### src/rtl/dec_entry_unit.sv
// Decimal-entry front end: debounces three pushbuttons and accumulates MSD-first
// decimal digits into a 16-bit binary value. On enter, the value is offered to the CPU
// with a valid/ack handshake. A BCD echo of the digits drives the HEX displays.
module dec_entry_unit #(
  parameter int unsigned DEBOUNCE_CYCLES = 500000,
  parameter int unsigned MAX_DIGITS      = 4
) (
  input  logic        clk,
  input  logic        rst_n,
  input  logic [3:0]  sw_digit,
  input  logic        key_digit_n,
  input  logic        key_enter_n,
  input  logic        key_clear_n,
  input  logic        rd_ack,
  output logic [15:0] value,
  output logic        valid,
  output logic [15:0] bcd,
  output logic [2:0]  digit_count,
  output logic        err
);

  localparam int unsigned CntW = (DEBOUNCE_CYCLES > 1) ? $clog2(DEBOUNCE_CYCLES) : 1;
  localparam logic [CntW-1:0] CntLast = CntW'(DEBOUNCE_CYCLES - 1);
  localparam logic [2:0] MaxCnt = 3'(MAX_DIGITS);

  typedef enum logic [1:0] {StIdle, StEntry, StReady} state_e;

  // Bit 0 = digit key, bit 1 = enter key, bit 2 = clear key.
  logic [2:0] key_raw;
  logic [2:0] sync1_q, sync2_q, deb_q, press_q, armed_q;
  logic [1:0] fill_q;
  logic [CntW-1:0] cnt_q [3];

  state_e state_q;
  logic [15:0] accum_q;

  assign key_raw = {key_clear_n, key_enter_n, key_digit_n};

  // Key conditioning: 2-flop sync, stability counter, registered press pulse.
  // fill_q marks when sync2_q holds a real post-reset sample; a key is only armed once
  // it has really been seen released, so a key held through reset makes no press.
  always_ff @(posedge clk or negedge rst_n) begin
    if (!rst_n) begin
      sync1_q <= '1;
      sync2_q <= '1;
      deb_q   <= '1;
      press_q <= '0;
      armed_q <= '0;
      fill_q  <= '0;
      for (int i = 0; i < 3; i++) cnt_q[i] <= '0;
    end else begin
      sync1_q <= key_raw;
      sync2_q <= sync1_q;
      fill_q  <= {fill_q[0], 1'b1};
      for (int i = 0; i < 3; i++) begin
        press_q[i] <= 1'b0;
        if (fill_q[1] && sync2_q[i]) armed_q[i] <= 1'b1;
        if (sync2_q[i] != deb_q[i]) begin
          if (cnt_q[i] == CntLast) begin
            deb_q[i]   <= sync2_q[i];
            cnt_q[i]   <= '0;
            // deb_q high here means the accepted change is a 1->0 press
            press_q[i] <= deb_q[i] & armed_q[i];
          end else begin
            cnt_q[i] <= cnt_q[i] + 1'b1;
          end
        end else begin
          cnt_q[i] <= '0;
        end
      end
    end
  end

  // Entry FSM with registered outputs; priority clear > rd_ack > enter > digit.
  always_ff @(posedge clk or negedge rst_n) begin
    if (!rst_n) begin
      state_q     <= StIdle;
      accum_q     <= '0;
      value       <= '0;
      valid       <= 1'b0;
      bcd         <= '0;
      digit_count <= '0;
      err         <= 1'b0;
    end else begin
      err <= 1'b0;
      if (press_q[2]) begin
        state_q     <= StIdle;
        accum_q     <= '0;
        bcd         <= '0;
        digit_count <= '0;
        valid       <= 1'b0;
      end else if (rd_ack && valid) begin
        state_q     <= StIdle;
        accum_q     <= '0;
        bcd         <= '0;
        digit_count <= '0;
        valid       <= 1'b0;
      end else if (press_q[1]) begin
        if (state_q != StReady) begin
          state_q <= StReady;
          value   <= accum_q;
          valid   <= 1'b1;
        end
      end else if (press_q[0]) begin
        if (sw_digit <= 4'd9 && digit_count < MaxCnt && state_q != StReady) begin
          state_q     <= StEntry;
          accum_q     <= accum_q * 16'd10 + {12'd0, sw_digit};
          bcd         <= {bcd[11:0], sw_digit};
          digit_count <= digit_count + 3'd1;
        end else begin
          err <= 1'b1;
        end
      end
    end
  end

endmodule

### config.mk
export PLATFORM = ihp-sg13g2
export DESIGN_NAME = dec_entry_unit
export DESIGN_NICKNAME = d
export VERILOG_FILES = /design/src/rtl/dec_entry_unit.sv
export SDC_FILE = /design/constraint.sdc
export NUM_CORES = 1
export LEC_CHECK = 0
export ABC_CLOCK_PERIOD_IN_PS = 2100
export BUFFER_PORTS_ARGS = -buffer_cell sg13g2_buf_2
export CAP_MARGIN = 20
export CORE_MARGIN = 24
export CORE_UTILIZATION = 52
export DETAILED_ROUTE_END_ITERATION = 7
export PLACE_DENSITY = 0.78
export SLEW_MARGIN = 20
export SYNTH_ARGS = -nofsm -noshare
export SYNTH_HDL_FRONTEND = slang
export SYNTH_SLANG_ARGS = --single-unit
### constraint.sdc
create_clock -name clk -period 2.1 [get_ports clk]
set_input_delay 0.21 -clock clk [delete_from_list [all_inputs] [get_ports clk]]
set_output_delay 0.21 -clock clk [all_outputs]
set_load 0.05 [all_outputs]
# Word-level counts from Yosys, hierarchy flattened
# Index checks and enable logic that the tools add are counted.
# word_totals
inputBits	10
register_bits	129
wordCells	103
# op_classes
bitwise_logic	5
eq_ne	9
reduce_logical	19
addsub	5
n_mul	1
muxes	42
magnitude_cmp	2
# op_table
operator	count
16-bit 2-to-1 mux	10
19-bit 2-to-1 mux	6
19-bit by 1-bit adder with 19-bit output, second input constant	3
19-bit == test, second input constant	3
16-bit by 4-bit adder with 16-bit output	1
16-bit by 3-bit multiplier with 15-bit output, second input constant	1
1-bit 2-to-1 mux	15
3-bit 2-to-1 mux	5
2-bit 2-to-1 mux	6
3-bit nonzero test	4
2-bit AND reduction	4
4-bit nonzero test	2
1-bit logical AND	6
3-bit AND reduction	2
4-bit <= comparator, second input constant	1
4-bit by 1-bit inequality test with 1-bit output, second input constant	1
4-bit AND reduction	1
3-bit by 1-bit adder with 3-bit output, second input constant	1
1-bit AND	3
3-bit < comparator, second input constant	1
1-bit inequality test	3
3-bit by 1-bit inequality test with 1-bit output, second input constant	1
2-bit inequality test, second input constant	1
1-bit inverter	2

# Longest topological paths before layout
# Gate-level depths: netlist of run 1.
# depth
depth_word	8
depth_mapped	14
depth_no_buf	11

# Worst setup path after synthesis of run 1
# Ideal clock, no wire load.
# synth_timing
path_kind	reg2reg
from	reg accum_q[7]
to	reg accum_q[15]
stages_incl_launch_ff	14
required_time_ns	1.978
setup_time_ns	0.122
path_slack_ns	0.210
period_less_slack_ns	1.890
t_arrival_ns	1.768
cell_sequence	dfrbpq_1 > buf_8 > and2_1 > buf_4 > or2_1 > a221oi_1 > a221oi_1 > xnor2_1 > or4_1 > or2_2 > nor4_2 > nand2_2 > xnor2_1 > a21oi_2
# synth_via
elab_chain_len	7
# synth_rtl
element	line	rtl
start: declaration	35	logic [15:0] accum_q;
start signal: assignment	107	accum_q <= accum_q * 16'd10 + {12'd0, sw_digit};
16-bit by 3-bit multiplier with 15-bit output	107	
16-bit by 4-bit adder with 16-bit output	107	
16-bit 2-to-1 mux	105	if (sw_digit <= 4'd9 && digit_count < MaxCnt && state_q != StReady) begin
16-bit 2-to-1 mux	104	end else if (press_q[0]) begin
16-bit 2-to-1 mux	98	end else if (press_q[1]) begin
16-bit 2-to-1 mux	92	end else if (rd_ack && valid) begin
16-bit 2-to-1 mux	86	if (press_q[2]) begin
# No other way between the ends. The select of a mux whose other input is x is not followed.
# A chain may end at the register's enable or synchronous reset.

# Worst setup path after layout of run 1
# layout_timing
from	reg cnt_q[21] (netlist name)
to	reg cnt_q[23] (netlist name)
# layout_via
elab_chain_len	3
# layout_rtl
element	line	rtl
start: declaration	32	logic [CntW-1:0] cnt_q [3];
start signal: indexed assignment	65	cnt_q[i] <= cnt_q[i] + 1'b1;
19-bit by 1-bit adder with 19-bit output / 19-bit == test (equally long branches)	65, 59	
19-bit 2-to-1 mux (*)	59	if (cnt_q[i] == CntLast) begin
19-bit 2-to-1 mux (*)	58	if (sync2_q[i] != deb_q[i]) begin
# Every way passes the cells marked *; elsewhere a longest branch is shown, timed or not.

==> results of run 1 <==
critical path, stage by stage, from the launching register on:
cell,delay (ps)
dfrbpq_1,210
nand4_1,180
buf_1,110
buf_1,80
buf_1,80
buf_1,70
buf_1,70
buf_1,70
buf_1,60
buf_1,60
buf_1,60
buf_1,60
buf_1,70
buf_1,70
buf_1,70
buf_1,70
buf_1,60
buf_1,60
buf_1,70
buf_1,70
buf_1,70
buf_1,70
xnor2_1,100
nor2_1,60
metal layers:
layer | track usage (%) | vias up
Metal5 | 0 | -
Metal4 | 0.01064 | 2
Metal3 | 9.716 | 154
Metal2 | 18.72 | 2591
Metal1 | - | 2948
logic make-up after synthesis:
kind of cell	after synthesis	synth area share [%]
buf+inv	88	5.292
xor+xnor	97	11.34
other cells	1	0.05847
simple gates	333	22.60
mux	7	1.023
compound gates	116	9.164
flops	128	50.52
synthesized netlist by cell type (4+ instances only):
library cell  count  share of area (%)
a21o_1            8               0.82
a21oi_1          48                3.5
a221oi_1          8               0.94
a22oi_1           4               0.35
and2_1           18                1.3
and4_1            7               0.82
buf_1            39                2.3
buf_2             7               0.51
dfrbpq_1        128                 51
inv_1            36                1.6
mux2_1            7                1.0
nand2_1          95                5.6
nand2b_1         16                1.2
nand3_1          23                1.7
nand4_1          13                1.1
nor2_1          103                6.0
nor2b_1           8               0.58
nor3_1           17                1.2
nor4_1            9               0.79
o21ai_1          47                3.4
or2_1             8               0.58
xnor2_1          61                7.1
xor2_1           36                4.2
power by group:
group	internal (uW)	switching [uW]
combinational	32.7	73.5
clock	2250	931
sequential	3320	13.3
total	5610	1020
area by class of cell:
| class | count | share of cell area [%] |
|---|---|---|
| flip-flops and latches | 128 | 42.50 |
| repair buffers | 157 | 8.768 |
| clock buffers | 49 | 10.18 |
| multi-input cells | 553 | 37.17 |
| tie cells | 1 | 0.04912 |
| inverters | 36 | 1.326 |
layout by cell type (no fill, tap or decap), types with 2 or more instances in the layout:
cell / count
nor3_1: 16
xnor2_1: 61
and4_1: 7
nand3b_1: 3
xor2_1: 36
buf_2: 55
dfrbpq_1: 123
and2_1: 18
a21o_1: 8
mux2_1: 7
dfrbpq_2: 5
nand3_1: 23
buf_16: 16
dlygate4sd3_1: 3
nor2_1: 101
inv_1: 36
or4_1: 2
buf_1: 95
nand4_1: 13
buf_4: 4
a22oi_1: 4
a21oi_1: 48
buf_8: 33
nor2_2: 5
nor3_2: 2
or3_1: 2
and3_1: 2
nor2b_1: 8
nor4_1: 9
a221oi_1: 8
nand2b_1: 16
nand2_1: 95
or2_1: 8
o21ai_1: 47
final timing paths:
path | endpoint | cells past startpoint
max | cnt_q[23]$_DFF_PN0_ | 23
min | bcd[0]$_DFFE_PN0P_ | 3
max reg2reg | cnt_q[23]$_DFF_PN0_ | 23
min reg2reg | sync2_q[0]$_DFF_PN1_ | 0
max in group asynchronous | accum_q[13]$_DFFE_PN0P_ | 4
min in group asynchronous | cnt_q[40]$_DFF_PN0_ | 1
metrics by stage:
stage          hold slack (ps)  std cells  util [%]  total power, uW
2_1_floorplan            183.6        770         -             3401
4_1_cts                  7.971        896     62.35             6629
3_5_place_dp             184.2        844     55.69             3459
6_report                 17.91        924     63.42             6624
5_1_grt                  8.453        924     63.42             6785
3_3_place_gp             184.1        844     55.69             3457
flip-flops by register name (all words and copies together), names as in the netlist:
| name | flops |
|---|---|
| accum_q | 15 |
| sync1_q | 3 |
| value | 16 |
| state_q | 2 |
| sync2_q | 3 |
| fill_q | 2 |
| armed_q | 3 |
| valid | 1 |
| digit_count | 3 |
| err | 1 |
| deb_q | 3 |
| bcd | 16 |
| cnt_q | 57 |
| press_q | 3 |
repair_timing:
| item | CTS | global route |
|---|---|---|
| hold endpoints to repair | 3 | 0 |
| setup buffers | 0 | 28 |
| gates resized for setup | 0 | 16 |
| hold buffers | 3 | 0 |
| setup endpoints to repair | 0 | 9 |
==> flow_metrics.env, run 1 <==
export IMPL_grt_pass1_vias=5554
export IMPL_taps=0
export IMPL_setup_viol=0
export IMPL_drt_iter0_drc=382
export IMPL_tritoncts="built"
export IMPL_netlist_instances=770
export IMPL_register_area_um2=6280
export IMPL_hp_class="input port to flip-flop"
export IMPL_path_clk_slew_ps=30
export IMPL_reg2reg_from="cnt_q[21]$_DFF_PN0_"
export IMPL_layout_setup_ws_ps=32.16
export IMPL_max_slew_worst_pin_slew_ps=334.5
export IMPL_leakage_uw=0.6395
export IMPL_synth_seq_cells=128
export IMPL_die_width_um=202.5
export IMPL_cp_end_kind="flip-flop"
export IMPL_synthFlopType="dfrbpq_1"
export IMPL_nFillCells=1099
export IMPL_netlist_area_um2=12410
export IMPL_startpoint_type="flip-flop"
export IMPL_dieArea_um2=41010
export IMPL_cp_arrival_ps=2300
export IMPL_row_count=40
export IMPL_min_delay_start="sw_digit[0]"
export IMPL_insertion_delay_ps=370
export IMPL_cts_sinks=128
export IMPL_synth_cell_types=36
export IMPL_clk_path_buf_depth=3
export IMPL_fanout_violations=1
export IMPL_routed_top_layer="Metal5"
export IMPL_startpoint="cnt_q[21]$_DFF_PN0_"
export IMPL_place_ws_ps=67.71
export IMPL_die_h_um=202.5
export IMPL_insertedDiodeCount=0
export IMPL_io_pins=47
export IMPL_drv_slew=0
export IMPL_ant_nets=0
export IMPL_syn2layout_area_growth_pct=19.03
export IMPL_status="complete, but fails checks"
export IMPL_cp_max_fo=3
export IMPL_route_metal3_wl_um=8554
export IMPL_max_freq_mhz=483.6
export IMPL_route_detailed_drc=0
export IMPL_violations="max-fanout violations"
export IMPL_maxCapViolCount=0
export IMPL_multi_input_area_um2=5492
export IMPL_finalInstanceArea_um2=14770
export IMPL_post_drt_wl_per_cell_um=23.53
export IMPL_hold_viol_final=0
export IMPL_place_gp_congestion=0.4961
export IMPL_finalNetCount=936
export IMPL_dp_hpwl_um=14530
export IMPL_antenna_found_initial=0
export IMPL_postPlaceCellArea_um2=12970
export IMPL_peakVddDrop_mv=9.063
export IMPL_drive_gt1_share_pct=13.42
export IMPL_firstDrtPassIters=4
export IMPL_layout_worst_path_cycle_share_pct=98.47
export IMPL_fin_skew_ps=6.477
export IMPL_grt_pass1_wl_um=34290
export IMPL_synth_warnings=1
export IMPL_worst_ep_required_time_ps=2340
export IMPL_reg2reg_setup_slack_ps=30
export IMPL_port_buffers=46
export IMPL_setup_total_negative_slack_ps=0
export IMPL_synth_avg_cell_area_um2=16.12
export IMPL_root_buffer="buf_8"
export IMPL_initial_core_util_pct=53.28
export IMPL_yosysSeqAreaShare_pct=50.52
export IMPL_grt_usage_pct=6.858
export IMPL_slew_headroom_pct=86.66
export IMPL_rsz0062_at_grt="yes"
export IMPL_design_core_area_um2=23300
export IMPL_grt_overflow_total=0
export IMPL_wl_metal4_um=773
export IMPL_htree_num_levels=5
export IMPL_grt_max_degree=17
export IMPL_criticalPathCategory="flip-flop to flip-flop"
export IMPL_viasPerCell=6.163
export IMPL_power_density_nw_per_um2=448.4
export IMPL_syn_nets=780
export IMPL_metal2Wirelength_um=12400
export IMPL_min_period_ps=2068
export IMPL_numCtsBuffers=49
export IMPL_num_vias=5695
export IMPL_finalWirelength_um=21750
Note: power is estimated with default switching activity, not from simulation.
==> inputs of run 2 (changes only) <==
- PLACE_DENSITY: 0.78 -> 0.72
==> run 2 against run 1 <==
The run still ends with max-fanout violations unresolved. Sequential power about the same. Final cell count shrank 1.9%. Clock power shrank 2%. Utilization decreased by 0.57 points. Power shrank 0.69%. Combinational power hardly changed. Setup slack improved by 40 ps. Largest power group unchanged.
==> flow_metrics.env, run 2 (synthesis results as in run 1) <==
export IMPL_power_uw=6578
export IMPL_maxCapViolCount=0
export IMPL_rsz0062_at_grt="yes"
export IMPL_drive_gt1_share_pct=13.36
export IMPL_die_h_um=202.5
export IMPL_hold_viol_final=0
export IMPL_route_detailed_drc=0
export IMPL_nFillCells=1174
export IMPL_antenna_found_initial=0
export IMPL_post_drt_wl_per_cell_um=23.34
export IMPL_port_buffers=46
export IMPL_min_delay_start="sw_digit[0]"
export IMPL_row_count=40
export IMPL_regToRegEndpoint="accum_q[15]$_DFFE_PN0P_"
export IMPL_worst_ep_required_time_ps=2330
export IMPL_setup_total_negative_slack_ps=0
export IMPL_placed_cells=843
export IMPL_status="complete, but fails checks"
export IMPL_dp_hpwl_um=15730
export IMPL_cp_max_fo=8
export IMPL_num_vias=5519
export IMPL_layout_commonest_cell="dfrbpq_1"
export IMPL_taps=0
export IMPL_viasPerCell=6.092
export IMPL_syn2layout_area_growth_pct=17.97
export IMPL_cts_sinks=128
export IMPL_min_path_cells=3
export IMPL_ant_nets=0
export IMPL_cpMostUsedCell="a221oi_1"
export IMPL_register_area_um2=6276
export IMPL_fanout_violations=1
export IMPL_cp_arrival_ps=2260
export IMPL_firstDrtPassIters=4
export IMPL_finalNonFillerCells=906
export IMPL_reg2reg_from="accum_q[5]$_DFFE_PN0P_"
export IMPL_startpoint_type="flip-flop"
export IMPL_htree_num_levels=5
export IMPL_drt_iter0_drc=326
export IMPL_violations="max-fanout violations"
export IMPL_finalWirelength_um=21150
export IMPL_clk_path_buf_depth=3
export IMPL_path_clk_slew_ps=20
export IMPL_finalNetCount=918
export IMPL_drv_slew=0
export IMPL_tritoncts="built"
export IMPL_grt_usage_pct=6.886
export IMPL_grt_pass1_vias=5551
export IMPL_setup_viol=0
export IMPL_insertedDiodeCount=0
export IMPL_die_width_um=202.5
export IMPL_leakage_uw=0.6345
export IMPL_largest_reg_flops=57
export IMPL_design_core_area_um2=23300
export IMPL_insertion_delay_ps=360
export IMPL_path_cells="buf_2, nor2b_1, o21ai_1, a221oi_1, a221oi_1, buf_1, nand2b_1, a221oi_1, xnor2_1, nor4_2, nand2_2, xnor2_1, a21oi_2"
export IMPL_dieArea_um2=41010
export IMPL_max_freq_mhz=493.3
export IMPL_slowest_stage="dfrbpq_2"
export IMPL_root_buffer="buf_8"
export IMPL_place_gp_congestion=0.5151
export IMPL_multi_input_area_um2=5507
export IMPL_worst_hold_path_endpoint="bcd[0]$_DFFE_PN0P_"
export IMPL_layout_common_cells="125 x dfrbpq_1, 101 x nor2_1, 95 x nand2_1, 80 x buf_1, 61 x xnor2_1"
export IMPL_slew_headroom_pct=79.14
export IMPL_initial_core_util_pct=53.28
export IMPL_r2r_cells=13
export IMPL_numCtsBuffers=49
export IMPL_fin_skew_ps=6.433
export IMPL_power_density_nw_per_um2=449.3
export IMPL_peakVddDrop_mv=6.911
export IMPL_criticalPathCategory="flip-flop to flip-flop"
export IMPL_grt_pass1_wl_um=34480
export IMPL_layout_worst_path_cycle_share_pct=96.54
export IMPL_largest_registers="cnt_q (57), bcd (16), value (16)"
export IMPL_cp_end_kind="flip-flop"
export IMPL_io_pins=47
export IMPL_reg2reg_setup_slack_ps=70
export IMPL_max_stage_delay_ps=220
export IMPL_hp_class="input port to flip-flop"
export IMPL_min_period_ps=2027
export IMPL_max_slew_worst_pin_slew_ps=523.1
export IMPL_regMostFlops="cnt_q"
export IMPL_grt_overflow_total=0
export IMPL_grt_max_degree=17
-- run 2: changes by cell type in the layout (fill, tap and decap cells not counted) --
cell | before | now
buf_1 | 95 | 80
buf_4 | 4 | 0
buf_8 | 33 | 34
dfrbpq_1 | 123 | 125
dfrbpq_2 | 5 | 3
nor3_1 | 16 | 14
nor3_2 | 2 | 4
-- run 2: per-layer routing --
layer   wire length [um]  part of all wire (%)  GRT usage, %  vias to the layer above
Metal4               484                   2.3       0.06382                        2
Metal3              8464                    40         9.898                      107
Metal5                10                 0.047             0                        -
Metal2             12190                    58         18.56                     2498
Metal1                 -                     -             -                     2912
-- run 2: power by group --
group          total (uW)  internal, uW  switching (uW)
sequential           3330          3320            13.5
clock                3140          2250             886
combinational         107          33.0            73.5
total                6580          5600             973
-- run 2: worst max path at each step --
stage	startpoint	end	slack, ps	depth (start not counted)
after global placement	accum_q[7]$_DFFE_PN0P_	accum_q[15]$_DFFE_PN0P_	100	13
after CTS	accum_q[5]$_DFFE_PN0P_	accum_q[15]$_DFFE_PN0P_	10	12
after global routing	accum_q[5]$_DFFE_PN0P_	accum_q[15]$_DFFE_PN0P_	-70	13
final	accum_q[5]$_DFFE_PN0P_	accum_q[15]$_DFFE_PN0P_	70	13
after detailed placement	accum_q[5]$_DFFE_PN0P_	accum_q[15]$_DFFE_PN0P_	10	12
after floorplan	accum_q[7]$_DFFE_PN0P_	accum_q[15]$_DFFE_PN0P_	210	13
-- run 2: cell type report --
class	instances	share of cell area [%]
timing repair buffer	139	7.869
tie	1	0.04957
clock buffer	49	10.27
sequential	128	42.86
multi-input combinational	553	37.61
inverter	36	1.338
-- run 2: repair_timing --
| item | 4_1_cts | 5_1_grt |
|---|---|---|
| setup endpoints to repair | 0 | 10 |
| hold endpoints to repair | 3 | 0 |
| gates resized for setup | 0 | 12 |
| setup buffers | 0 | 11 |
| hold buffers | 3 | 0 |
-- run 2: metrics by stage --
stage / cell area (um^2) / setup WS, ps / util, % / hold WS (ps)
2_1_floorplan: 12410 / 210.0 / - / 183.6
3_3_place_gp: 12970 / 103.1 / 55.66 / 184.9
3_5_place_dp: 12970 / 10.42 / 55.66 / 186.7
4_1_cts: 14520 / 11.24 / 62.33 / 33.24
5_1_grt: 14640 / -67.82 / 62.85 / 42.48
6_report: 14640 / 72.64 / 62.85 / 45.19
-- run 2: worst max-delay path: cells and delay by family (launching register included) --
family	cells	cell delay, ps
XOR/XNOR	2	260
AND/OR/NAND/NOR	4	480
flip-flops	1	220
AO/OA/AOI/OAI	5	700
buffers and inverters	2	230
==> inputs of run 3 (changes only) <==
- MAX_ROUTING_LAYER: not set -> Metal4
- RECOVER_POWER: not set -> 50
==> run 3 against run 2 <==
The flow still finishes with violations (max-fanout violations). Clock skew about the same. Global-route usage is 2.7 points higher. Critical path depth is 1 lower. Flip-flop and latch count unchanged. Critical endpoint unchanged. Worst hold slack improved by 5.2 ps. Via count grew 0.20%. Clock power about the same. Sequential power about the same. Largest cell class unchanged.
==> flow_metrics.env, run 3 (synthesis results as in run 1) <==
export IMPL_regToRegEndpoint="accum_q[15]$_DFFE_PN0P_"
export IMPL_internal_power_uw=5604
export IMPL_hold_viol_final=0
export IMPL_die_h_um=202.5
export IMPL_clk_path_buf_depth=3
export IMPL_leakage_uw=0.6348
export IMPL_port_buffers=46
export IMPL_min_period_ps=2037
export IMPL_largest_reg_flops=57
export IMPL_post_route_util_pct=62.83
export IMPL_hp_class="input port to flip-flop"
export IMPL_status="complete, but fails checks"
export IMPL_root_buffer="buf_8"
export IMPL_place_gp_congestion=0.6420
export IMPL_worst_hold_path_endpoint="bcd[0]$_DFFE_PN0P_"
export IMPL_path_delay_family="simple AND/OR/NAND/NOR gates"
export IMPL_drive_gt1_share_pct=13.13
export IMPL_fin_skew_ps=5.968
export IMPL_hold_ws_ps=50.37
export IMPL_row_count=40
export IMPL_cp_arrival_ps=2270
export IMPL_violations="max-fanout violations"
export IMPL_swShare_pct=14.72
export IMPL_grt_usage_pct=9.554
export IMPL_power_switching_uw=967.1
export IMPL_syn2layout_area_growth_pct=17.94
export IMPL_slew_headroom_pct=79.22
export IMPL_reg2reg_from="accum_q[5]$_DFFE_PN0P_"
export IMPL_cp_end_kind="flip-flop"
export IMPL_criticalPathCategory="flip-flop to flip-flop"
export IMPL_route_detailed_drc=0
export IMPL_numCtsBuffers=49
export IMPL_dieArea_um2=41010
export IMPL_regMostFlops="cnt_q"
export IMPL_finalWirelength_um=21150
export IMPL_setup_viol=0
export IMPL_max_stage_delay_ps=240
export IMPL_htree_num_levels=5
export IMPL_power_uw=6572
export IMPL_maxCapViolCount=0
export IMPL_grt_overflow_total=0
export IMPL_min_delay_start="sw_digit[0]"
export IMPL_cts_sinks=128
export IMPL_path_clk_slew_ps=20
export IMPL_seq_power_share_pct=50.7
export IMPL_peakVddDrop_mv=6.829
export IMPL_num_vias=5530
export IMPL_insertion_delay_ps=360
export IMPL_design_core_area_um2=23300
export IMPL_comb_power_share_pct=1.6
export IMPL_layout_commonest_cell="dfrbpq_1"
export IMPL_largest_registers="cnt_q (57), bcd (16), value (16)"
export IMPL_layout_common_cells="125 x dfrbpq_1, 101 x nor2_1, 95 x nand2_1, 82 x buf_1, 61 x xnor2_1"
export IMPL_min_path_cells=3
export IMPL_dp_hpwl_um=15730
export IMPL_drv_slew=0
export IMPL_worst_ep_required_time_ps=2330
export IMPL_max_freq_mhz=491.0
export IMPL_taps=0
export IMPL_p_clk_share_pct=47.7
export IMPL_slowest_stage="or4_1"
export IMPL_path_cells="buf_2, nor2b_1, o21ai_1, a221oi_1, a221oi_1, xnor2_1, or4_1, or2_2, nor4_2, nand2_2, xnor2_1, a21oi_2"
export IMPL_finalNetCount=918
export IMPL_power_density_nw_per_um2=448.9
export IMPL_tritoncts="built"
export IMPL_insertedDiodeCount=0
export IMPL_io_pins=47
export IMPL_layout_worst_path_cycle_share_pct=96.99
export IMPL_r2r_cells=12
export IMPL_die_width_um=202.5
export IMPL_antenna_found_initial=0
export IMPL_cp_max_fo=8
export IMPL_ant_nets=0
export IMPL_critPathBufInv=1
export IMPL_grt_max_degree=17
export IMPL_drt_iter0_drc=313
export IMPL_grt_pass1_wl_um=34580
export IMPL_rsz0062_at_grt="yes"
export IMPL_grt_pass1_vias=5596
export IMPL_max_slew_worst_pin_slew_ps=521.1
export IMPL_reg2reg_setup_slack_ps=60
export IMPL_viasPerCell=6.104
export IMPL_startpoint_type="flip-flop"
export IMPL_fanout_violations=1
export IMPL_firstDrtPassIters=4
export IMPL_initial_core_util_pct=53.28
export IMPL_post_drt_wl_per_cell_um=23.34
## run 3: metal layers
layer	part of all wire [%]	routed length (um)	up-vias	GRT usage (%)
Metal1	-	-	2919	-
Metal2	57	11990	2487	18.63
Metal3	40	8502	124	9.873
Metal4	3.1	649	0	0.06382
Metal5	0	0	-	-
## run 3: tightest hold or removal path: stages
cell	delay (ps)
buf_2	70
nand2_1	30
a21oi_1	50
## run 3: repair_timing
| item | 4_1_cts | 5_1_grt |
|---|---|---|
| endpoints found under the setup margin | 0 | 10 |
| setup buffers | 0 | 11 |
| endpoints found under the hold margin | 3 | 0 |
| resized for setup | 0 | 12 |
| hold buffers | 3 | 0 |
## run 3: cell type report
class | instances | area [um^2]
timing repair buffer | 139 | 1149
tie | 1 | 7.258
multi-input combinational | 553 | 5507
fill | 1174 | 8658
clock buffer | 49 | 1504
sequential | 128 | 6276
inverter | 36 | 196.0
## run 3: through the flow
| step | instance area (um^2) | setup TNS [ps] | setup WS [ps] | cells |
|---|---|---|---|---|
| after floorplan | 12410 | 0 | 210.0 | 770 |
| after global placement | 12970 | 0 | 103.1 | 843 |
| after detailed placement | 12970 | 0 | 10.42 | 843 |
| after CTS | 14520 | 0 | 11.24 | 895 |
| after global routing | 14640 | -127.7 | -68.08 | 906 |
| final | 14640 | 0 | 63.26 | 906 |
## run 3: power by group through the flow
stage          clock (uW)  sequential [uW]  combinational [uW]
6_report             3130             3330                 106
5_1_grt              3280             3330                 118
4_1_cts              3160             3330                 108
3_5_place_dp            0             3360                 103
3_3_place_gp            0             3360                99.1
2_1_floorplan           0             3360                39.1
## run 3: how the worst max path moves through the flow
stage / slack (ps) / depth (start not counted) / endpoint / from
after floorplan: 210 / 13 / accum_q[15]$_DFFE_PN0P_ / accum_q[7]$_DFFE_PN0P_
after global placement: 100 / 13 / accum_q[15]$_DFFE_PN0P_ / accum_q[7]$_DFFE_PN0P_
after detailed placement: 10 / 12 / accum_q[15]$_DFFE_PN0P_ / accum_q[5]$_DFFE_PN0P_
after CTS: 10 / 12 / accum_q[15]$_DFFE_PN0P_ / accum_q[5]$_DFFE_PN0P_
after global routing: -70 / 13 / accum_q[15]$_DFFE_PN0P_ / accum_q[5]$_DFFE_PN0P_
final: 60 / 12 / accum_q[15]$_DFFE_PN0P_ / accum_q[5]$_DFFE_PN0P_
